`config.mk`:
```
export PLATFORM = ihp-sg13g2
export DESIGN_NAME = count_sequencer
export DESIGN_NICKNAME = d
export VERILOG_FILES = /design/src/rtl/count_seq_pkg.sv /design/src/rtl/count_seq_core.sv /design/src/rtl/count_sequencer.sv
export SDC_FILE = /design/constraint.sdc
export NUM_CORES = 1
export LEC_CHECK = 0
export BUFFER_PORTS_ARGS = -buffer_cell sg13g2_buf_2
export CAP_MARGIN = 25
export CORE_AREA = 20 20 83 86
export DETAILED_ROUTE_END_ITERATION = 7
export DIE_AREA = 0 0 103 106
export PLACE_DENSITY = 0.8
export SLEW_MARGIN = 40
export SYNTH_ARGS = -nofsm -noshare
export SYNTH_HDL_FRONTEND = slang
export SYNTH_SLANG_ARGS = --single-unit
```
`constraint.sdc`:
```
create_clock -name clk -period 1.25 [get_ports clk]
set_input_delay 0.0625 -clock clk [delete_from_list [all_inputs] [get_ports clk]]
set_output_delay 0.0625 -clock clk [all_outputs]
set_load 0.01 [all_outputs]
```
`src/rtl/count_seq_pkg.sv`:
```
// count_seq_pkg: shared types for the count sequencer slice.
// Holds the controller state encoding and the direction constants used by
// both the controller and the counter core.
package count_seq_pkg;

  typedef enum logic [1:0] {
    IDLE = 2'd0,
    RUN  = 2'd1,
    HOLD = 2'd2
  } state_t;

  // Direction encoding: up counts toward all-ones, down counts toward zero.
  localparam logic DIR_UP   = 1'b0;
  localparam logic DIR_DOWN = 1'b1;

endpackage

```
`src/rtl/count_seq_core.sv`:
```
// count_seq_core: WIDTH-bit up/down counter register for the count sequencer.
// Loads a value, steps by one in the selected direction, and reports whether
// the current value is the terminal value or one step away from it.
module count_seq_core
  import count_seq_pkg::*;
#(
  parameter int WIDTH = 4
) (
  input  logic             clk,
  input  logic             rst,
  input  logic             i_load,
  input  logic [WIDTH-1:0] i_loadValue,
  input  logic             i_step,
  input  logic             i_dir,
  output logic [WIDTH-1:0] o_q,
  output logic             o_atTerminal,
  output logic             o_preTerminal
);

  logic [WIDTH-1:0] r_q;
  logic [WIDTH-1:0] w_nextQ;
  logic [WIDTH-1:0] w_terminal;

  assign w_terminal = (i_dir == DIR_DOWN) ? '0 : '1;

  // Pick the next counter value: load wins over a step, otherwise hold.
  always_comb begin
    w_nextQ = r_q;
    if (i_load) begin
      w_nextQ = i_loadValue;
    end else if (i_step) begin
      w_nextQ = (i_dir == DIR_DOWN) ? (r_q - WIDTH'(1)) : (r_q + WIDTH'(1));
    end
  end

  // Counter register; cleared by synchronous reset.
  always_ff @(posedge clk) begin
    if (rst) begin
      r_q <= '0;
    end else begin
      r_q <= w_nextQ;
    end
  end

  assign o_q           = r_q;
  assign o_atTerminal  = (r_q == w_terminal);
  assign o_preTerminal = (i_dir == DIR_DOWN) ? (r_q == WIDTH'(1)) : (r_q == ~WIDTH'(1));

endmodule

```
`src/rtl/count_sequencer.sv`:
```
// count_sequencer: commandable controller for a WIDTH-bit up/down counter.
// Accepts run commands over valid/ready, then loads, steps, holds, reloads
// or finishes, and reports busy, terminal-count and done pulses.
// Optional feature macro: COUNT_SEQ_PRESCALE_EN adds the prescale_div port
// and a prescaler that slows stepping to one step per prescale_div+1 cycles.
module count_sequencer
  import count_seq_pkg::*;
#(
  parameter int WIDTH = 4
`ifdef COUNT_SEQ_PRESCALE_EN
  ,
  parameter int PRESCALE_W = 8
`endif
) (
  input  logic                  clk,
  input  logic                  rst,
  input  logic                  cmd_valid,
  output logic                  cmd_ready,
  input  logic [WIDTH-1:0]      cmd_load,
  input  logic                  cmd_dir,
  input  logic                  cmd_auto,
`ifdef COUNT_SEQ_PRESCALE_EN
  input  logic [PRESCALE_W-1:0] prescale_div,
`endif
  input  logic                  hold,
  input  logic                  abort,
  output logic [WIDTH-1:0]      q,
  output logic                  busy,
  output logic                  tc,
  output logic                  done
);

  function automatic logic isTerminal(input logic [WIDTH-1:0] value, input logic dir);
    return (dir == DIR_DOWN) ? (value == '0) : (value == '1);
  endfunction

  state_t           r_state;
  state_t           w_nextState;
  logic [WIDTH-1:0] r_loadVal;
  logic             r_dir;
  logic             r_auto;
  logic             r_busy;
  logic             r_tc;
  logic             r_done;

  logic [WIDTH-1:0] w_loadValue;
  logic [WIDTH-1:0] w_q;
  logic             w_load;
  logic             w_step;
  logic             w_dirSel;
  logic             w_accept;
  logic             w_event;
  logic             w_hitTerm;
  logic             w_finish;
  logic             w_atTerm;
  logic             w_preTerm;
  logic             w_cmdAtTerm;
  logic             w_reloadAtTerm;
  logic             w_stepEn;

  assign cmd_ready      = (r_state == IDLE) && !rst && !abort;
  assign w_dirSel       = (r_state == IDLE) ? cmd_dir : r_dir;
  assign w_cmdAtTerm    = isTerminal(cmd_load, cmd_dir);
  assign w_reloadAtTerm = isTerminal(r_loadVal, r_dir);

`ifdef COUNT_SEQ_PRESCALE_EN
  logic [PRESCALE_W-1:0] r_div;
  logic [PRESCALE_W-1:0] r_pre;
  logic                  w_active;

  assign w_active = (r_state == RUN) || (r_state == HOLD);
  assign w_stepEn = (r_pre == r_div);

  // Prescaler counts enabled run cycles and clears on expiry, load and abort.
  always_ff @(posedge clk) begin
    if (rst) begin
      r_pre <= '0;
    end else if (abort || w_accept) begin
      r_pre <= '0;
    end else if (w_active && !hold) begin
      r_pre <= w_stepEn ? '0 : (r_pre + PRESCALE_W'(1));
    end
  end
`else
  assign w_stepEn = 1'b1;
`endif

  count_seq_core #(
    .WIDTH(WIDTH)
  ) u_core (
    .clk          (clk),
    .rst          (rst),
    .i_load       (w_load),
    .i_loadValue  (w_loadValue),
    .i_step       (w_step),
    .i_dir        (w_dirSel),
    .o_q          (w_q),
    .o_atTerminal (w_atTerm),
    .o_preTerminal(w_preTerm)
  );

  // Next-state and counter control: abort first, then handshake or stepping.
  always_comb begin
    w_nextState = r_state;
    w_load      = 1'b0;
    w_loadValue = r_loadVal;
    w_step      = 1'b0;
    w_accept    = 1'b0;
    w_event     = 1'b0;
    w_hitTerm   = 1'b0;
    w_finish    = 1'b0;
    if (abort) begin
      w_nextState = IDLE;
    end else begin
      case (r_state)
        IDLE: begin
          if (cmd_valid && cmd_ready) begin
            w_accept    = 1'b1;
            w_load      = 1'b1;
            w_loadValue = cmd_load;
            w_event     = 1'b1;
            w_hitTerm   = w_cmdAtTerm;
            w_finish    = !cmd_auto && w_cmdAtTerm;
            w_nextState = w_finish ? IDLE : RUN;
          end
        end
        RUN, HOLD: begin
          if (hold) begin
            w_nextState = HOLD;
          end else begin
            w_nextState = RUN;
            if (w_stepEn) begin
              if (!w_atTerm) begin
                w_step    = 1'b1;
                w_event   = 1'b1;
                w_hitTerm = w_preTerm;
              end else if (r_auto) begin
                w_load    = 1'b1;
                w_event   = 1'b1;
                w_hitTerm = w_reloadAtTerm;
              end else begin
                w_nextState = IDLE;
              end
              if (!r_auto && w_event && w_hitTerm) begin
                w_finish    = 1'b1;
                w_nextState = IDLE;
              end
            end
          end
        end
        default: w_nextState = IDLE;
      endcase
    end
  end

  // State, status pulses and the command latch captured at the handshake.
  always_ff @(posedge clk) begin
    if (rst) begin
      r_state   <= IDLE;
      r_busy    <= 1'b0;
      r_tc      <= 1'b0;
      r_done    <= 1'b0;
      r_loadVal <= '0;
      r_dir     <= 1'b0;
      r_auto    <= 1'b0;
`ifdef COUNT_SEQ_PRESCALE_EN
      r_div     <= '0;
`endif
    end else begin
      r_state <= w_nextState;
      r_busy  <= (w_nextState != IDLE);
      r_tc    <= w_event && w_hitTerm;
      r_done  <= w_finish;
      if (w_accept) begin
        r_loadVal <= cmd_load;
        r_dir     <= cmd_dir;
        r_auto    <= cmd_auto;
`ifdef COUNT_SEQ_PRESCALE_EN
        r_div     <= prescale_div;
`endif
      end
    end
  end

  assign q    = w_q;
  assign busy = r_busy;
  assign tc   = r_tc;
  assign done = r_done;

endmodule

```
==> impl_metrics.tcl, run 1 <==
set metrics [dict create \
    hold_class "in -> reg" \
    coreArea_mm2 0.00377 \
    period_needed_ns 1.26 \
    critPathLaunchType "register" \
    drv_fanout 0 \
    tap_cells 0 \
    synthTopCellsByArea "dfrbpq_1, nand2_1, a21oi_1" \
    max_cap_viol_count 0 \
    p_int_uw 828 \
    fin_cells 178 \
    area_growth_pct 18.2 \
    max-clock-path-buffers 2 \
    slowest_delay_ns 0.23 \
    setup_ws_ns -0.00905 \
    dieWidth_um 103 \
    fin_worst_skew_ns 0.00764 \
    die-area_mm2 0.0109 \
    drc 0 \
    cp_num_buf_inv 0 \
    ys_ff_latch 15 \
    pwr-share-seq_pct 65.6 \
    hold_buffers 0 \
    ys_warn_count 1 \
    clock.fmax_mhz 794 \
    drive_gt1_share_pct 21.9 \
    place_congestion 0.504 \
    setup_viol 1 \
    dpl.hpwl_um 3020 \
    grt_max_degree 9 \
    syn_inst 129 \
    wirelength_um 3840 \
    outcome "finished, violations left" \
    synth-seq-area-share_pct 38.0 \
    grt_use_total_pct 5.27 \
    swShare_pct 20.9 \
    critPathTopFamily "multiplexers" \
    p_switching_uw 219 \
    critPathKind "reg -> reg" \
    worstMarginPinSlew_ns 0.193 \
    drv_slew 0 \
    dr_total_vias 1060 \
    slew_headroom_pct 92.3 \
    clockPowerShare_pct 18.5 \
    max-vdd-ir-drop_v 0.00316 \
    grt_pass1_vias 1074 \
    dpl.cell_count 166 \
    avgSynthCellArea_um2 15.0 \
    die_h_um 106 \
    whs_ns 0.0536 \
    cp-end-kind "register" \
    tns_ns -0.00905 \
    fillers 226 \
    drt_iter0_drc 81 \
    grt_remaining_overflow 0 \
    crit_required_ns 1.29 \
    fin_crit_sh_pct 101 \
    io_pins 19 \
    p_leak_uw 0.0982 \
    grt_pass1_wl_um 6210 \
    synth_area_mm2 0.00194 \
    cts_buffers 5 \
    critPathMaxFanout 6 \
    yosysTopAreaCellShare_pct 38.0 \
    initial_core_util_pct 51.3 \
    slowest_stage "mux2_2" \
    critPathMostFrequentCell "a221oi_1" \
    antenna_found_initial 0 \
    synth_flop_cell "dfrbpq_1" \
    yosysTopAreaCell "dfrbpq_1" \
    ys_types 36 \
    violations "negative setup slack" \
    rsz0062_at_grt "true" \
    wire_per_inst_um 21.5 \
    path_cells "nor2_2 > mux2_2 > mux2_2 > a221oi_1 > a221oi_1 > a221oi_1" \
    clk_pin_slew_ns 0.05 \
    ctsHtreeMaxLevel 2 \
    final_hold_viol_count 0 \
    viasPerCell 5.96 \
    placementRows 16 \
    nNetsFinal 190 \
    cts_sinks 15 \
    ant_nets 0 \
    root_buffer "buf_2" \
    arrival_ns 1.30 \
    first_pass_iters 4 \
    cts_tree "built" \
    num_antenna_cells 0 \
    io_buffer_count 18 \
    p_per_area_mw_per_mm2 458 \
    clkLatencyLatePin_ns 0.19 \
    preCtsSetupSlack_ns -0.0452 \
    power_frac_comb_pct 16.0 \
]
==> final cells by class <==
type	count	area (um2)	share of cell area, %
Multi-Input combinational cell	101	1070	46.9
Sequential cell	15	738	32.3
Timing Repair Buffer	34	279	12.2
Tie cell	15	109	4.76
Clock buffer	5	45.4	1.98
Inverter	7	38.1	1.67
Clock inverter	1	5.44	0.238
==> kinds of logic after synthesis <==
logic type / share of synthesized area [%]
AND/OR/NAND/NOR: 28.5
XOR/XNOR: 2.25
flip-flops: 38.0
AO/OA/AOI/OAI: 17.3
multiplexers: 6.94
other: 0.375
buffers and inverters: 6.65
==> worst paths after layout <==
check,from,endpoint,slack (ns),cells after the start
max,r_state[0],u_core.o_q[3],-0.009,6
min,hold,r_state[1],0.05,2
max reg2reg,r_state[0],u_core.o_q[3],-0.009,6
min reg2reg,r_state[1],done,0.32,1
==> cell usage after synthesis (2+ instances only) <==
| cell | n |
|---|---|
| or2_2 | 2 |
| nor4_1 | 2 |
| xor2_1 | 2 |
| a22oi_1 | 3 |
| nand2b_1 | 4 |
| a221oi_1 | 5 |
| a21oi_1 | 11 |
| dfrbpq_1 | 15 |
| nor2_1 | 4 |
| buf_8 | 2 |
| and3_1 | 2 |
| and2_1 | 4 |
| mux2_1 | 3 |
| nand2_1 | 19 |
| mux2_2 | 4 |
| a21o_1 | 2 |
| inv_1 | 7 |
| nor2b_1 | 4 |
| o21ai_1 | 10 |
| nand4_1 | 3 |
| buf_4 | 2 |
| nor3_1 | 5 |
==> placed cells by master, fill, tap and decap left out, drive strengths merged, types with 4 or more instances in the layout <==
cell type / count
dfrbpq: 15
buf: 39
nand2: 20
nor2: 5
inv: 8
tiehi: 15
a221oi: 5
mux2: 7
nor3: 5
and2: 5
o21ai: 10
nand2b: 4
nor2b: 4
a21oi: 12
==> layer usage <==
metal | global-route usage [%] | vias to the layer above | routed length [um]
Metal1 | - | 553 | -
Metal2 | 14.2 | 461 | 2030
Metal3 | 7.67 | 46 | 1530
Metal4 | 0.276 | 0 | 273
Metal5 | 0 | - | 0
==> power groups by stage <==
stage | logic, uW | clock network [uW] | registers [uW]
finish | 167 | 193 | 687
global route | 187 | 223 | 687
CTS | 165 | 203 | 686
detailed placement | 162 | 0 | 695
global placement | 157 | 0 | 695
floorplan | 121 | 0 | 691
==> repair_timing <==
action | 4_1_cts | 5_1_grt
resized for setup | 3 | 1
pin swaps | 0 | 3
setup buffers | 2 | 5
endpoints found under the setup margin | 5 | 7
==> through the flow <==
step | utilization [%] | total power, uW | cell area, um2
2_1_floorplan | - | 812 | 2040
3_3_place_gp | 57.8 | 852 | 2180
3_5_place_dp | 57.8 | 858 | 2180
6_report | 60.6 | 1050 | 2290
5_1_grt | 60.6 | 1100 | 2290
4_1_cts | 59.7 | 1050 | 2250
==> sequential cells by signal, indices dropped and copies added, names as in the netlist <==
name and count:
done 1, r_dir 1, r_loadVal 4, busy 1
r_auto 1, tc 1, r_state 2, u_core.o_q 4
Note: power is estimated with default switching activity, not from simulation.
==> run 2: changes to the inputs <==
--- a/config.mk
+++ b/config.mk
@@ -7,9 +7,9 @@
 export LEC_CHECK = 0
 export BUFFER_PORTS_ARGS = -buffer_cell sg13g2_buf_2
 export CAP_MARGIN = 25
-export CORE_AREA = 20 20 83 86
+export CORE_AREA = 18 18 81 84
 export DETAILED_ROUTE_END_ITERATION = 7
-export DIE_AREA = 0 0 103 106
+export DIE_AREA = 0 0 99 102
 export PLACE_DENSITY = 0.8
 export SLEW_MARGIN = 40
 export SYNTH_ARGS = -nofsm -noshare
==> constraint.sdc (replaced) <==
create_clock -name clk -period 1.11 [get_ports clk]
set_input_delay 0.0555 -clock clk [delete_from_list [all_inputs] [get_ports clk]]
set_output_delay 0.0555 -clock clk [all_outputs]
set_load 0.01 [all_outputs]
==> run 2 against run 1 <==
The run still ends with negative setup slack unresolved. Sequential share of layout area decreased by 1.9 points. Non-clock buffer count increased by 15. Final cell count increased by 9.6%.
==> impl_metrics.tcl, run 2 (synthesis results as in run 1) <==
set metrics [dict create \
    outcome "finished, violations left" \
    violations "negative setup slack" \
    cts_sinks 15 \
    final_hold_viol_count 0 \
    place_congestion 0.479 \
    power_frac_comb_pct 17.1 \
    grt_pass1_wl_um 6900 \
    cts_tree "built" \
    fin_cells 195 \
    swShare_pct 21.6 \
    p_per_area_mw_per_mm2 504 \
    tap_cells 0 \
    die_h_um 102 \
    setup_ws_ns -0.144 \
    drt-metal2-wl_um 2450 \
    io_buffer_count 18 \
    worstMarginPinSlew_ns 0.192 \
    period_needed_ns 1.25 \
    first_pass_iters 4 \
    grt_pass1_vias 1124 \
    max-vdd-ir-drop_v 0.00342 \
    initial_core_util_pct 48.3 \
    p_switching_uw 265 \
    layout_common_cells "buf_1, buf_2, nand2_1" \
    dpl.hpwl_um 3270 \
    layout_commonest_cell "buf_1" \
    ant_nets 0 \
    clock.fmax_mhz 797 \
    cp-end-kind "register" \
    critPathLaunchType "register" \
    wl_metal3_um 1650 \
    coreArea_mm2 0.00401 \
    drive_gt1_share_pct 23.1 \
    cts_buffers 5 \
    wire_per_inst_um 21.9 \
    wl_metal4_um 161 \
    rsz0062_at_grt "true" \
    critPathKind "reg -> reg" \
    hold_buffers 0 \
    grt_remaining_overflow 0 \
    die-area_mm2 0.0101 \
    nNetsFinal 205 \
    drt_iter0_drc 111 \
    drv_fanout 0 \
    clkLatencyLatePin_ns 0.19 \
    area_growth_pct 25.7 \
    grt_max_degree 9 \
    clockPowerShare_pct 20.3 \
    ctsHtreeMaxLevel 2 \
    max-clock-path-buffers 2 \
    arrival_ns 1.31 \
    hold_class "in -> reg" \
    fin_crit_sh_pct 113 \
    dieWidth_um 99 \
    root_buffer "buf_2" \
    antenna_found_initial 0 \
    io_pins 19 \
    drc 0 \
    dr_total_vias 1179 \
    fin_util_pct 60.7 \
    pwr-share-seq_pct 62.6 \
    p_int_uw 962 \
    fin_worst_skew_ns 0.00880 \
    wirelength_um 4260 \
    num_antenna_cells 0 \
    dpl.cell_count 181 \
    viasPerCell 6.05 \
    p_leak_uw 0.106 \
    critPathMaxFanout 6 \
    placementRows 17 \
    grt_use_total_pct 6.34 \
    max_cap_viol_count 0 \
    drv_slew 0 \
    setup_viol 11 \
    slew_headroom_pct 92.4 \
    clk_pin_slew_ns 0.06 \
    crit_required_ns 1.17 \
]
[run 2: changes by cell type in the layout (fill, tap and decap cells not counted), sizes merged]
cell,previous run,this run
buf,39,56
[run 2: per-layer routing]
layer | vias up | GRT usage (%) | share of wire [%]
Metal1 | 585 | - | -
Metal2 | 553 | 17.4 | 58
Metal3 | 41 | 8.81 | 39
Metal4 | 0 | 0 | 3.8
Metal5 | - | 0 | 0
[run 2: worst paths after layout]
path           startpoint            end  slack (ns)  depth (start not counted)
min           cmd_load[1]   r_loadVal[1]        0.05                          3
min reg2reg  r_loadVal[1]   r_loadVal[1]        0.34                          2
max reg2reg    r_state[0]  u_core.o_q[3]       -0.14                          6
max            r_state[0]  u_core.o_q[3]       -0.14                          6
[run 2: layout make-up]
| class | instances | area [um2] |
|---|---|---|
| Clock inverter | 1 | 5.44 |
| Tie cell | 15 | 109 |
| Sequential cell | 15 | 738 |
| Multi-Input combinational cell | 101 | 1070 |
| Clock buffer | 7 | 59.9 |
| Timing Repair Buffer | 49 | 408 |
| Inverter | 7 | 38.1 |
| Fill cell | 239 | 1580 |
[run 2: timing repair]
action | CTS | global route
pin swaps | 6 | 7
setup endpoints to repair | 11 | 14
setup buffers | 3 | 3
resized for setup | 4 | 1
[run 2: through the flow]
step | hold slack [ns] | instance area (um2) | setup WS, ns | power, uW | setup TNS [ns]
final | 0.0545 | 2430 | -0.144 | 1230 | -0.733
after global routing | 0.0247 | 2430 | -0.214 | 1290 | -1.62
after CTS | 0.0423 | 2410 | -0.0726 | 1230 | -0.451
after detailed placement | 0.245 | 2310 | -0.121 | 978 | -0.713
after global placement | 0.245 | 2310 | -0.0694 | 971 | -0.399
after floorplan | 0.149 | 2040 | -0.0627 | 915 | -0.181
[run 2: power by group through the flow]
stage / sequential [uW] / clock (uW) / combinational [uW]
global route: 768 / 293 / 231
CTS: 767 / 260 / 203
finish: 768 / 249 / 210
detailed placement: 780 / 0 / 198
global placement: 779 / 0 / 192
floorplan: 779 / 0 / 136
[run 2: worst max-delay path: stages, from the launching register on]
cell	delay, ns
dfrbpq_2	0.20
nor2_2	0.07
mux2_2	0.22
mux2_2	0.20
a221oi_1	0.21
a221oi_1	0.08
a221oi_1	0.15
==> run 3: changes to the inputs <==
--- a/config.mk
+++ b/config.mk
@@ -11,6 +11,7 @@
 export DETAILED_ROUTE_END_ITERATION = 7
 export DIE_AREA = 0 0 99 102
 export PLACE_DENSITY = 0.8
+export REMOVE_ABC_BUFFERS = 1
 export SLEW_MARGIN = 40
 export SYNTH_ARGS = -nofsm -noshare
 export SYNTH_HDL_FRONTEND = slang
==> run 3 against run 2 <==
The run still ends with negative setup slack unresolved. Combinational power rose by 8%. Clock-buffer cell count is 2 lower. Clock skew is 0.0022 ns lower. Non-clock buffer count up 10. Power fell by 1.4%. Setup slack better by 0.022 ns. Largest power group unchanged.
==> impl_metrics.tcl, run 3 (synthesis results as in run 1) <==
set metrics [dict create \
    outcome "finished, violations left" \
    violations "negative setup slack" \
    clock.fmax_mhz 812 \
    wire_per_inst_um 20.5 \
    max_cap_viol_count 0 \
    hold_depth 2 \
    fin_crit_sh_pct 111 \
    rr_worst_depth 7 \
    dr_total_vias 1223 \
    cts_sinks 15 \
    preCtsSetupSlack_ns -0.132 \
    dieWidth_um 99 \
    wl_metal3_um 1520 \
    ant_nets 0 \
    root_buffer "buf_2" \
    drc 0 \
    setup_ws_ns -0.122 \
    critPathMostFrequentCell "mux2_2" \
    min_to "r_state[1]" \
    wirelength_um 4150 \
    rsz0062_at_grt "true" \
    period_needed_ns 1.23 \
    p_leak_uw 0.105 \
    whs_ns 0.0615 \
    first_pass_iters 4 \
    max-clock-path-buffers 2 \
    clk_pin_slew_ns 0.05 \
    placementRows 17 \
    critPathMaxFanout 6 \
    drive_gt1_share_pct 25.6 \
    worstMarginPinSlew_ns 0.231 \
    grt_use_total_pct 6.17 \
    dpl.hpwl_um 3220 \
    placed_area_mm2 0.00234 \
    critPathKind "reg -> reg" \
    drv_slew 0 \
    reg2reg_from "r_state[0]" \
    hold_class "in -> reg" \
    nNetsFinal 215 \
    p_per_area_mw_per_mm2 477 \
    drt_iter0_drc 95 \
    ctsHtreeMaxLevel 2 \
    tns_ns -0.675 \
    place_congestion 0.470 \
    cts_tree "built" \
    grt_pass1_wl_um 6730 \
    coreArea_mm2 0.00401 \
    antenna_found_initial 0 \
    worstHoldStart "hold" \
    dpl.cell_count 188 \
    cp_num_buf_inv 1 \
    layout_common_cells "buf_1, buf_2, nand2_1" \
    fin_cells 203 \
    drv_fanout 0 \
    grt_remaining_overflow 0 \
    setup_viol 8 \
    critPathTopFamily "multiplexers" \
    slew_headroom_pct 90.8 \
    final_hold_viol_count 0 \
    num_antenna_cells 0 \
    die-area_mm2 0.0101 \
    crit_path_start "r_state[0]" \
    die_h_um 102 \
    fin_worst_skew_ns 0.00656 \
    stdcell_area_mm2 0.00254 \
    wl_metal4_um 568 \
    slowest_stage "mux2_2" \
    slowest_delay_ns 0.23 \
    arrival_ns 1.31 \
    cp-end-kind "register" \
    initial_core_util_pct 48.3 \
    rrSetupSlack_ns -0.12 \
    grt_pass1_vias 1107 \
    viasPerCell 6.02 \
    critPathLaunchType "register" \
    clkLatencyLatePin_ns 0.19 \
    area_growth_pct 31.0 \
    cts_buffers 5 \
    max-vdd-ir-drop_v 0.00439 \
    path_cells "nor2_2 > mux2_2 > mux2_2 > buf_2 > a21oi_1 > a221oi_1 > mux2_1" \
    layout_commonest_cell "buf_1" \
    fillers 220 \
    io_pins 19 \
    crit_required_ns 1.19 \
    tap_cells 0 \
    io_buffer_count 18 \
    drt-metal2-wl_um 2060 \
    grt_max_degree 9 \
    reg2reg_to "u_core.o_q[1]" \
]
==> run 3: through the flow <==
| stage | power, uW | utilization (%) |
|---|---|---|
| final | 1210 | 63.3 |
| after floorplan | 894 | - |
| after detailed placement | 978 | 58.5 |
| after global placement | 971 | 58.5 |
| after global routing | 1270 | 63.3 |
| after CTS | 1190 | 60.7 |
==> run 3: worst max-delay path by stage <==
stage | end | slack, ns | cells past startpoint
floorplan | u_core.o_q[3] | -0.10 | 6
global placement | tc | -0.06 | 7
detailed placement | u_core.o_q[3] | -0.13 | 6
CTS | u_core.o_q[1] | -0.1 | 7
global route | u_core.o_q[0] | -0.19 | 7
finish | u_core.o_q[1] | -0.12 | 7
==> run 3: timing repair <==
action	4_1_cts	5_1_grt
pin swaps	10	12
gates resized for setup	5	13
setup endpoints to repair	13	13
setup buffers	5	5
hold buffers	0	0
==> run 3: routing by layer <==
layer,vias up,global-route usage [%],part of all wire (%)
Metal5,-,0,0.048
Metal4,2,0.141,14
Metal3,89,7.92,37
Metal2,529,17.7,50
Metal1,603,-,-
==> run 3: report_power, final <==
group          internal [uW]  switching [uW]
clock                   91.4             119
sequential               757            15.1
combinational            111             116
total                    959             250
==> run 3: area by class of cell <==
| cell class | instances | area, um2 | share of cell area [%] |
|---|---|---|---|
| Multi-Input combinational cell | 101 | 1100 | 43.2 |
| Sequential cell | 15 | 738 | 29.1 |
| Clock inverter | 1 | 5.44 | 0.215 |
| Inverter | 7 | 38.1 | 1.50 |
| Timing Repair Buffer | 59 | 504 | 19.9 |
| Clock buffer | 5 | 45.4 | 1.79 |
| Tie cell | 15 | 109 | 4.29 |
==> run 3: worst register-to-register path, stage by stage (launching register included) <==
cell	delay [ns]
dfrbpq_2	0.20
nor2_2	0.07
mux2_2	0.23
mux2_2	0.20
buf_2	0.10
a21oi_1	0.06
a221oi_1	0.14
mux2_1	0.12
